`config.mk`:
```
export PLATFORM = asap7
export DESIGN_NAME = push_router
export DESIGN_NICKNAME = d
export VERILOG_FILES = /design/src/rtl/push_router.sv
export SDC_FILE = /design/constraint.sdc
export NUM_CORES = 1
export LEC_CHECK = 0
export BUFFER_PORTS_ARGS = -buffer_cell BUFx2_ASAP7_75t_R
export CAP_MARGIN = 30
export CORE_UTILIZATION = 35
export CORNER = TC
export CTS_BUF_LIST = BUFx8_ASAP7_75t_R
export CTS_CLUSTER_DIAMETER = 40
export CTS_CLUSTER_SIZE = 28
export DETAILED_ROUTE_END_ITERATION = 6
export PLACE_DENSITY = 0.57
export SYNTH_ARGS = -nofsm -noshare
export SYNTH_HDL_FRONTEND = slang
export SYNTH_SLANG_ARGS = --single-unit
```
`constraint.sdc`:
```
# times in ps, capacitances in fF
create_clock -name clk -period 330 [get_ports clk]
set_input_delay 66 -clock clk [delete_from_list [all_inputs] [get_ports clk]]
set_output_delay 66 -clock clk [all_outputs]
set_load 5 [all_outputs]
```
`src/rtl/push_router.sv`:
```
// Routes words from one upstream source to four destination FIFOs through a
// 2-entry in-order buffer, honouring per-destination full/almost-full flags.
module push_router #(
    parameter int DATA_WIDTH = 6
) (
    input  logic                  clk,
    input  logic                  reset,
    input  logic [DATA_WIDTH-1:0] data_in,
    input  logic                  valid_in,
    output logic                  ready_out,
    input  logic [3:0]            full,
    input  logic [3:0]            almost_full,
    output logic [3:0]            push,
    output logic [DATA_WIDTH-1:0] data_out,
    output logic [1:0]            push_id,
    output logic [7:0]            push_total
);

    localparam logic [1:0] ST_EMPTY = 2'd0;
    localparam logic [1:0] ST_ONE   = 2'd1;
    localparam logic [1:0] ST_TWO   = 2'd2;

    logic [1:0]            state_reg, state_next;
    logic                  rd_ptr_reg, wr_ptr_reg;
    logic [3:0]            push_reg;
    logic [DATA_WIDTH-1:0] data_out_reg;
    logic [1:0]            push_id_reg;
    logic [7:0]            push_total_reg;

    logic                  accept;
    logic                  dispatch;
    logic [DATA_WIDTH-1:0] head;
    logic [1:0]            head_dest;

    // Registered-state only, so upstream never sees a path from full/almost_full.
    assign ready_out = ((state_reg == ST_EMPTY) || (state_reg == ST_ONE)) && !reset;
    assign accept    = valid_in && ready_out;

    genvar gi;
    generate
        for (gi = 0; gi < 2; gi++) begin : g_entry
            logic [DATA_WIDTH-1:0] entry_reg;
            always_ff @(posedge clk) begin
                if (accept && (int'(wr_ptr_reg) == gi)) begin
                    entry_reg <= data_in;
                end
            end
        end
    endgenerate

    assign head      = rd_ptr_reg ? g_entry[1].entry_reg : g_entry[0].entry_reg;
    assign head_dest = head[DATA_WIDTH-1:DATA_WIDTH-2];

    // Back-to-back pushes into a FIFO with one slot left would overflow it.
    assign dispatch = (state_reg != ST_EMPTY) && !full[head_dest] &&
                      !(push_reg[head_dest] && almost_full[head_dest]);

    always_comb begin
        state_next = state_reg;
        case (state_reg)
            ST_EMPTY: if (accept) state_next = ST_ONE;
            ST_ONE: begin
                if (accept && !dispatch)      state_next = ST_TWO;
                else if (dispatch && !accept) state_next = ST_EMPTY;
            end
            ST_TWO:   if (dispatch) state_next = ST_ONE;
            default:  state_next = ST_EMPTY;
        endcase
    end

    always_ff @(posedge clk) begin
        if (reset) begin
            state_reg      <= ST_EMPTY;
            rd_ptr_reg     <= 1'b0;
            wr_ptr_reg     <= 1'b0;
            push_reg       <= 4'b0;
            data_out_reg   <= '0;
            push_id_reg    <= 2'd0;
            push_total_reg <= 8'd0;
        end else begin
            state_reg <= state_next;
            if (accept) begin
                wr_ptr_reg <= ~wr_ptr_reg;
            end
            if (dispatch) begin
                rd_ptr_reg     <= ~rd_ptr_reg;
                push_reg       <= 4'b0001 << head_dest;
                data_out_reg   <= head;
                push_id_reg    <= head_dest;
                push_total_reg <= push_total_reg + 8'd1;
            end else begin
                push_reg <= 4'b0;
            end
        end
    end

    assign push       = push_reg;
    assign data_out   = data_out_reg;
    assign push_id    = push_id_reg;
    assign push_total = push_total_reg;

endmodule

```
* Yosys cells after proc, flatten, opt, wreduce, memory -nomap -nowiden
Cells that the tools add are included.
Storage, ports and cells: output and inout bits 21, register bits 36
Operators by class: add/subtract/negate cells 1, multiplexer cells 12, bitwise operators 4, reductions and logical operators 19, equality and inequality tests 5, order comparisons 1, shift-type cells 1
Operator list (count):
- $logic_and 1x1->1 | 9
- $add 8x1->8 const B | 1
- $mux 2 | 4
- $bmux 1 s2 | 3
- $mux 6 | 1
- $pmux 2 s3 | 1
- $logic_not 1->1 | 5
- $ne 2x2->1 const B | 2
- $not 1->1 | 4
- $shl 1x2->4 const A | 1
- $lt 2x3->1 const B | 1
- $mux 1 | 3
- $ne 3x1->1 const B | 1
- $reduce_and 3->1 | 1
- $eq 2x1->1 const B | 1
- $eq 2x2->1 const B | 1
- $logic_not 2->1 | 1
- $reduce_bool 2->1 | 1
- $reduce_or 2->1 | 1
- $logic_or 1x1->1 | 1

* Logic depth before layout (Yosys ltp)
Gate-level depths: netlist of the first run.
depth after elaboration 10, gate-level depth with buffers 8

* Worst setup path after synthesis of the first run
Ideal clock, no wire load.
path type reg2reg, start register rd_ptr_reg, end register push_total_reg[5], in the netlist push_total[5], stages on the path, launching flop included 9, setup time 20.1 ps, path buffers 1, slack 21.4 ps, data required time 309.9 ps, period minus slack after synthesis 308.6 ps, data arrival time 288.5 ps, cells stage by stage DFFHQNx1 > AND2x2 > AO21x2 > OR2x2 > AO221x1 > AND2x4 > BUFx4f > OAI21x1 > OA211x2
On the way: longest elaborated chain between the ends 6, elaborated cells on any way between the ends 12
Ends and longest elaborated chain:
- from (decl) | RTL line 24 | logic rd_ptr_reg, wr_ptr_reg;
- from (signal assigned) | RTL line 86 | rd_ptr_reg <= ~rd_ptr_reg;
- $mux 6 * | RTL line 51 | assign head = rd_ptr_reg ? g_entry[1].entry_reg : g_entry[0].entry_reg;
- $bmux 1 s2, on equally long branches | RTL line 55, 56
- $mux 1, on equally long branches | RTL line 55, 56
- $logic_not 1->1 / $logic_and 1x1->1 (equally long branches) | RTL line 55, 56
- $logic_and 1x1->1 / $logic_not 1->1 (equally long branches) | RTL line 55, 56
- $logic_and 1x1->1 * | RTL line 55 | assign dispatch = (state_reg != ST_EMPTY) && !full[head_dest] &&
- to (signal assigned) | RTL line 90 | push_total_reg <= push_total_reg + 8'd1;
- to (decl) | RTL line 28 | logic [7:0] push_total_reg;
Every way passes the cells marked *; elsewhere a longest branch is shown, timed or not. The select of a mux whose other input is x is not followed. A chain may end at the register's enable or synchronous reset.

* Worst setup path after layout of the first run
start register rd_ptr_reg, end register data_out_reg[0], in the netlist data_out[0]
On the way: longest elaborated chain between the ends 6, elaborated cells on any way between the ends 12
Ends and longest elaborated chain:
- $mux 6 * | RTL line 51
- $bmux 1 s2, on equally long branches | RTL line 55, 56
- $mux 1, on equally long branches | RTL line 55, 56
- $logic_not 1->1 / $logic_and 1x1->1 (equally long branches) | RTL line 55, 56
- $logic_and 1x1->1 / $logic_not 1->1 (equally long branches) | RTL line 55, 56
- $logic_and 1x1->1 | RTL line 55
- to (signal assigned) | RTL line 77 | data_out_reg <= '0;
- to (signal assigned) | RTL line 88 | data_out_reg <= head;
- to (decl) | RTL line 26 | logic [DATA_WIDTH-1:0] data_out_reg;
Marked as above.

==> results of run 1 <==
-- cell usage after synthesis (2+ instances only) --
library cell	n	area share, %
AND2x2_ASAP7_75t_R	11	4.4
AND3x1_ASAP7_75t_R	9	3.6
AO21x1_ASAP7_75t_R	24	9.5
AOI21x1_ASAP7_75t_R	2	1.1
BUFx2_ASAP7_75t_R	6	2.0
BUFx4f_ASAP7_75t_R	2	1.1
DFFHQNx1_ASAP7_75t_R	34	45
INVx1_ASAP7_75t_R	25	5.0
NAND2x1_ASAP7_75t_R	5	2.0
NOR2x1_ASAP7_75t_R	12	4.8
OA211x2_ASAP7_75t_R	13	6.9
OAI21x1_ASAP7_75t_R	6	3.2
OR2x2_ASAP7_75t_R	6	2.4
OR3x1_ASAP7_75t_R	5	2.0
XNOR2x2_ASAP7_75t_R	2	1.5
-- how the worst min path moves through the flow --
stage	endpoint	slack, ps	cells past startpoint
after detailed placement	push_total[7]	70	2
after global placement	push_total[7]	70	2
after CTS	g_entry[1].entry_reg[1]	41	2
after floorplan	push_total[7]	67	2
final	g_entry[1].entry_reg[3]	42	2
after global routing	g_entry[1].entry_reg[2]	41	2
-- per-layer routing --
layer / part of all wire (%) / routed length, um
M7: 0 / 0
M3: 43 / 156
M2: 43 / 154
M5: 6.1 / 22
M4: 7.2 / 26
M6: 0 / 0
-- power by group --
group	total [W]	switching, W	internal, W
Combinational	0.000192	0.0000999	0.0000924
Clock	0.000104	0.0000414	0.0000628
Sequential	0.000201	0.0000225	0.000178
-- cells in the final DEF (no fill, tap or decap) --
master / n
INVx2_ASAP7_75t_R: 2
AND2x4_ASAP7_75t_R: 1
NOR2x1_ASAP7_75t_R: 12
DFFHQNx1_ASAP7_75t_R: 34
AO221x2_ASAP7_75t_R: 1
OR5x1_ASAP7_75t_R: 1
BUFx3_ASAP7_75t_R: 3
AND5x1_ASAP7_75t_R: 1
BUFx8_ASAP7_75t_R: 6
OAI21x1_ASAP7_75t_R: 6
AND3x1_ASAP7_75t_R: 9
NAND2x2_ASAP7_75t_R: 1
AO21x1_ASAP7_75t_R: 24
AO21x2_ASAP7_75t_R: 1
AOI21x1_ASAP7_75t_R: 2
OR3x1_ASAP7_75t_R: 5
AND4x1_ASAP7_75t_R: 1
OA211x2_ASAP7_75t_R: 13
BUFx2_ASAP7_75t_R: 37
INVx1_ASAP7_75t_R: 26
OR2x2_ASAP7_75t_R: 6
NAND2x1_ASAP7_75t_R: 5
AO221x1_ASAP7_75t_R: 1
OR4x1_ASAP7_75t_R: 1
OA21x2_ASAP7_75t_R: 1
AND2x2_ASAP7_75t_R: 11
XNOR2x2_ASAP7_75t_R: 2
-- final cells by class --
| cell class | instances | area [um2] | share of cell area (%) |
|---|---|---|---|
| Timing Repair Buffer | 40 | 2.96 | 10.9 |
| Inverter | 26 | 1.15 | 4.24 |
| Tap cell | 58 | 1.69 | 6.22 |
| Clock buffer | 6 | 1.05 | 3.86 |
| Clock inverter | 2 | 0.102 | 0.376 |
| Sequential cell | 34 | 9.91 | 36.5 |
| Multi-Input combinational cell | 105 | 10.3 | 37.9 |
-- cells by family after synthesis --
| group | Yosys count | share of synthesized area, % |
|---|---|---|
| AO/OA/AOI/OAI | 49 | 22.9 |
| XOR/XNOR | 2 | 1.46 |
| buffers and inverters | 34 | 8.27 |
| flip-flops | 34 | 45.0 |
| AND/OR/NAND/NOR | 54 | 22.4 |
-- critical path: stages (launching register included) --
cell	delay [ps]
DFFHQNx1_ASAP7_75t_R	65
AND2x2_ASAP7_75t_R	33
AO21x2_ASAP7_75t_R	30
OR2x2_ASAP7_75t_R	24
AO221x1_ASAP7_75t_R	41
NAND2x2_ASAP7_75t_R	30
BUFx3_ASAP7_75t_R	33
NAND2x1_ASAP7_75t_R	10
OA211x2_ASAP7_75t_R	34
-- stage by stage --
step           std cells  hold slack, ps
6_report             271            41.6
5_1_grt              271            41.1
3_3_place_gp         263            70.1
4_1_cts              271            41.4
2_1_floorplan        173            66.8
3_5_place_dp         263            70.4
==> flow_summary.json, run 1 <==
{
  "fin_util_pct": 44.0,
  "post-route-worst-setup-slack_ps": 25.2,
  "number_of_buffers_on_the_longest_clock_path": 2,
  "layout_min_cycle_time_ps": 305,
  "busiest_layer": "M2",
  "postSynth.topFlopCell": "DFFHQNx1_ASAP7_75t_R",
  "postCtsHoldBufs": 0,
  "hold_viol": 0,
  "start_util_pct": 35.7,
  "status": "finished clean",
  "setup-tns-final_ps": 0,
  "grt_start_max_net_pins": 21,
  "buffer_ports.inserted": 37,
  "layout.nets": 229,
  "stdcell_area_um2": 27.2,
  "hp-class": "input port to flip-flop",
  "leak_pwr_nw": 23.9,
  "ys_ff_latch": 34,
  "grt.m2_usage_pct": 10.4,
  "first_pass_grt_wire_length_um": 625,
  "die_x_um": 9.94,
  "synthesis.instances": 173,
  "worst_setup_hold_path_clk_slew_ps": 15,
  "use_m3_pct": 8.83,
  "maxSlewHeadroom_pct": 65.3,
  "final_worst_path_cycle_share_pct": 92.4,
  "grt_util_all_layers_pct": 4.90,
  "max-vdd-ir-drop_mv": 3.38,
  "route.detailed.vias_per_inst": 5.53,
  "tritoncts.num_buffers": 5,
  "critical_path.endpoint": "data_out[0]",
  "crit_path_start_kind": "flip-flop",
  "yosysWarningCount": 1,
  "drt_pre_antenna_iters": 2,
  "final-setup-viol-count": 0,
  "y_dimension_of_the_die_um": 9.94,
  "finalWirelength_um": 360,
  "cts_tree": "done",
  "cp_data_arrival_time_ps": 347,
  "timing.critical_path.required_ps": 372,
  "worst_r2r_endpoint": "data_out[0]",
  "die_area_um2": 98.7,
  "max-cap-violations": 0,
  "finalClockSkew_ps": 1.95,
  "syn_avg_cell_area_um2": 0.127,
  "r2r.worst_path.cells": 8,
  "max_slew.worst_pin.slew_ps": 111,
  "cts_sinks": 34,
  "globalRoute.totalOverflow": 0,
  "hold_path_startpoint": "data_in[3]",
  "design_power_total_w": 0.000497,
  "synth.net_count": 190,
  "gr-usage-m4_pct": 2.27,
  "synth_sequential_area_ratio_pct": 45.0,
  "max_ffs_per_register": 12,
  "syn2layout_area_growth_pct": 23.3,
  "worst-setup-path-type": "flip-flop to flip-flop",
  "slew_violations": 0,
  "element_type_at_the_critical_path_end": "flip-flop",
  "async_flop_share_pct": 0,
  "post-route-drc-count": 0,
  "syn-cell-area_um2": 22.0,
  "worstPathMaxFanout": 9,
  "rsz_0062_raised_after_global_routing": "no",
  "detailroute.via_count": 1499,
  "postPlaceCellArea_um2": 26.0,
  "r2r_setup_slack_ps": 25,
  "filler_cell_count": 336,
  "ios": 38,
  "drt-initial-drc-count": 30,
  "number_of_buffers_inserted_to_repair_setup_after_cts": 0,
  "cp-startpoint": "rd_ptr_reg",
  "crit-reg2reg-launch": "rd_ptr_reg",
  "core_area_um2": 61.7,
  "worstSkewPairLatency_ps": 47,
  "diodes": 0,
  "p_per_area_mw_per_mm2": 18300,
  "drt-wirelength-per-cell_um": 1.33,
  "dp_worst_setup_slack_ps": 26.0,
  "final_antenna_net_count": 0,
  "post_cts_resized": 0,
  "fp-row-count": 29,
  "drive_gt1_share_pct": 39.9,
  "cts.root.buffer_cell": "BUFx8_ASAP7_75t_R",
  "max_freq_ghz": 3.28,
  "synthDistinctLibCells": 26,
  "place_congestion": 0.496,
  "hpwl_um": 280,
  "h_tree_levels": 2,
  "first_global_vias": 1501
}
No activity file was read; power rests on OpenSTA's default activity.
==> run 2, diff against run 1 <==
--- a/config.mk
+++ b/config.mk
@@ -7,6 +7,7 @@
 export LEC_CHECK = 0
 export BUFFER_PORTS_ARGS = -buffer_cell BUFx2_ASAP7_75t_R
 export CAP_MARGIN = 30
+export CORE_ASPECT_RATIO = 1.2
 export CORE_UTILIZATION = 35
 export CORNER = TC
 export CTS_BUF_LIST = BUFx8_ASAP7_75t_R
==> flow_summary.json, run 2 (synthesis results as in run 1) <==
{
  "status": "finished clean",
  "max_slew.worst_pin.slew_ps": 109,
  "post_cts_resized": 0,
  "tritoncts.num_buffers": 5,
  "worstSkewPairLatency_ps": 47,
  "number_of_buffers_on_the_longest_clock_path": 2,
  "final_antenna_net_count": 0,
  "hp-class": "input port to flip-flop",
  "element_type_at_the_critical_path_end": "flip-flop",
  "first_global_vias": 1526,
  "drt-wirelength-per-cell_um": 1.31,
  "ios": 38,
  "critical-path-top-delay-family": "compound AO/OA/AOI/OAI gates",
  "cts_sinks": 34,
  "cts.root.buffer_cell": "BUFx8_ASAP7_75t_R",
  "drt-initial-drc-count": 26,
  "die_x_um": 9.24,
  "rsz_0062_raised_after_global_routing": "no",
  "die_area_um2": 98.8,
  "place_congestion": 0.532,
  "postPlaceCellArea_um2": 26.1,
  "max_freq_ghz": 3.32,
  "critPathSlowestCell": "DFFHQNx1_ASAP7_75t_R",
  "core_area_um2": 60.1,
  "drive_gt1_share_pct": 39.9,
  "crit_path_start_kind": "flip-flop",
  "p_per_area_mw_per_mm2": 18200,
  "hold_viol": 0,
  "commonest_cells_after_routing_fill_and_taps_aside": "BUFx2_ASAP7_75t_R, DFFHQNx1_ASAP7_75t_R, INVx1_ASAP7_75t_R",
  "critical_path.endpoint": "data_out[3]",
  "max-cap-violations": 0,
  "mostFrequentLayoutCell": "BUFx2_ASAP7_75t_R",
  "route.detailed.vias_per_inst": 5.38,
  "fin_util_pct": 45.4,
  "stdcell_area_um2": 27.3,
  "syn2layout_area_growth_pct": 23.8,
  "drt_pre_antenna_iters": 4,
  "worst-setup-path-type": "flip-flop to flip-flop",
  "hpwl_um": 279,
  "m4WireLength_um": 21,
  "filler_cell_count": 356,
  "first_pass_grt_wire_length_um": 639,
  "diodes": 0,
  "postCtsHoldBufs": 0,
  "number_of_buffers_inserted_to_repair_setup_after_cts": 0,
  "worst_setup_hold_path_clk_slew_ps": 14,
  "r2r_setup_slack_ps": 29,
  "slew_violations": 0,
  "finalClockSkew_ps": 1.99,
  "grt_util_all_layers_pct": 5.01,
  "y_dimension_of_the_die_um": 10.7,
  "worstPathMaxFanout": 9,
  "max_ffs_per_register": 12,
  "r2r.worst_path.cells": 8,
  "max-vdd-ir-drop_mv": 2.98,
  "h_tree_levels": 2,
  "cp_data_arrival_time_ps": 343,
  "cp-startpoint": "rd_ptr_reg",
  "final_worst_path_cycle_share_pct": 91.3,
  "finalWirelength_um": 360,
  "leak_pwr_nw": 23.9,
  "worst_r2r_endpoint": "data_out[3]",
  "post-route-drc-count": 0,
  "layoutNonFillerInstCount": 275,
  "maxSlewHeadroom_pct": 65.9,
  "start_util_pct": 36.7,
  "grt_start_max_net_pins": 21,
  "m3_wirelength_um": 161,
  "layout_min_cycle_time_ps": 301,
  "buffer_ports.inserted": 37,
  "final-setup-viol-count": 0,
  "wirelength_m2_um": 151,
  "place.detailed.instances": 267,
  "critPathMaxStageDelay_ps": 63,
  "crit_buf_inv": 1,
  "post-route-worst-setup-slack_ps": 28.6,
  "timing.critical_path.required_ps": 372,
  "crit_path_cell_trace": "AND2x2 > AO21x2 > OR2x2 > AO221x1 > NAND2x2 > BUFx3 > NAND2x1 > OA211x2",
  "worstSetupPathDepth": 8,
  "layout.nets": 229,
  "fp-row-count": 31,
  "setup-tns-final_ps": 0,
  "detailroute.via_count": 1479,
  "dp_worst_setup_slack_ps": 31.4,
  "crit-reg2reg-launch": "rd_ptr_reg",
  "cts_tree": "done",
  "globalRoute.totalOverflow": 0
}
## run 2: stage by stage
step                hold slack [ps]  power, W
global route                   40.8  0.000515
floorplan                      66.8  0.000371
finish                         41.5  0.000497
global placement               69.7  0.000399
detailed placement             70.9  0.000399
CTS                            41.2  0.000502
## run 2: area by class of cell
class	count	area [um2]	share of cell area, %
Multi-Input combinational cell	105	10.3	37.8
Sequential cell	34	9.91	36.3
Timing Repair Buffer	40	2.96	10.8
Tap cell	62	1.81	6.62
Inverter	26	1.15	4.22
Clock buffer	6	1.05	3.85
Clock inverter	2	0.102	0.374
## run 2: report_power, final
part	total, W	internal [W]	leakage, nW	switching, W
Sequential	0.000200	0.000178	7.62	0.0000222
Clock	0.000105	0.0000628	1.51	0.0000418
Combinational	0.000192	0.0000924	14.8	0.0000999
## run 2: worst reg2reg max path, stage delays in order, from the launching register on
cell and delay [ps]:
DFFHQNx1_ASAP7_75t_R 63, AND2x2_ASAP7_75t_R 32, AO21x2_ASAP7_75t_R 29, OR2x2_ASAP7_75t_R 24
AO221x1_ASAP7_75t_R 41, NAND2x2_ASAP7_75t_R 30, BUFx3_ASAP7_75t_R 33, NAND2x1_ASAP7_75t_R 11
OA211x2_ASAP7_75t_R 34
## run 2: worst min-delay path by stage
stage	startpoint	to	slack (ps)	depth (start not counted)
final	data_in[4]	g_entry[1].entry_reg[4]	42	2
after global routing	data_in[5]	g_entry[0].entry_reg[5]	41	2
after CTS	data_in[5]	g_entry[0].entry_reg[5]	41	2
after detailed placement	g_entry[1].entry_reg[0]	g_entry[1].entry_reg[0]	71	2
after global placement	push_total[7]	push_total[7]	70	2
after floorplan	push_total[7]	push_total[7]	67	2
## run 2: per-layer routing
metal	GRT usage [%]	up-vias	share of wire, %
M1	-	652	-
M5	3.10	0	7.2
M6	0	0	0
M7	0	-	0
M3	9.20	63	45
M2	10.3	734	42
M4	2.09	30	5.8
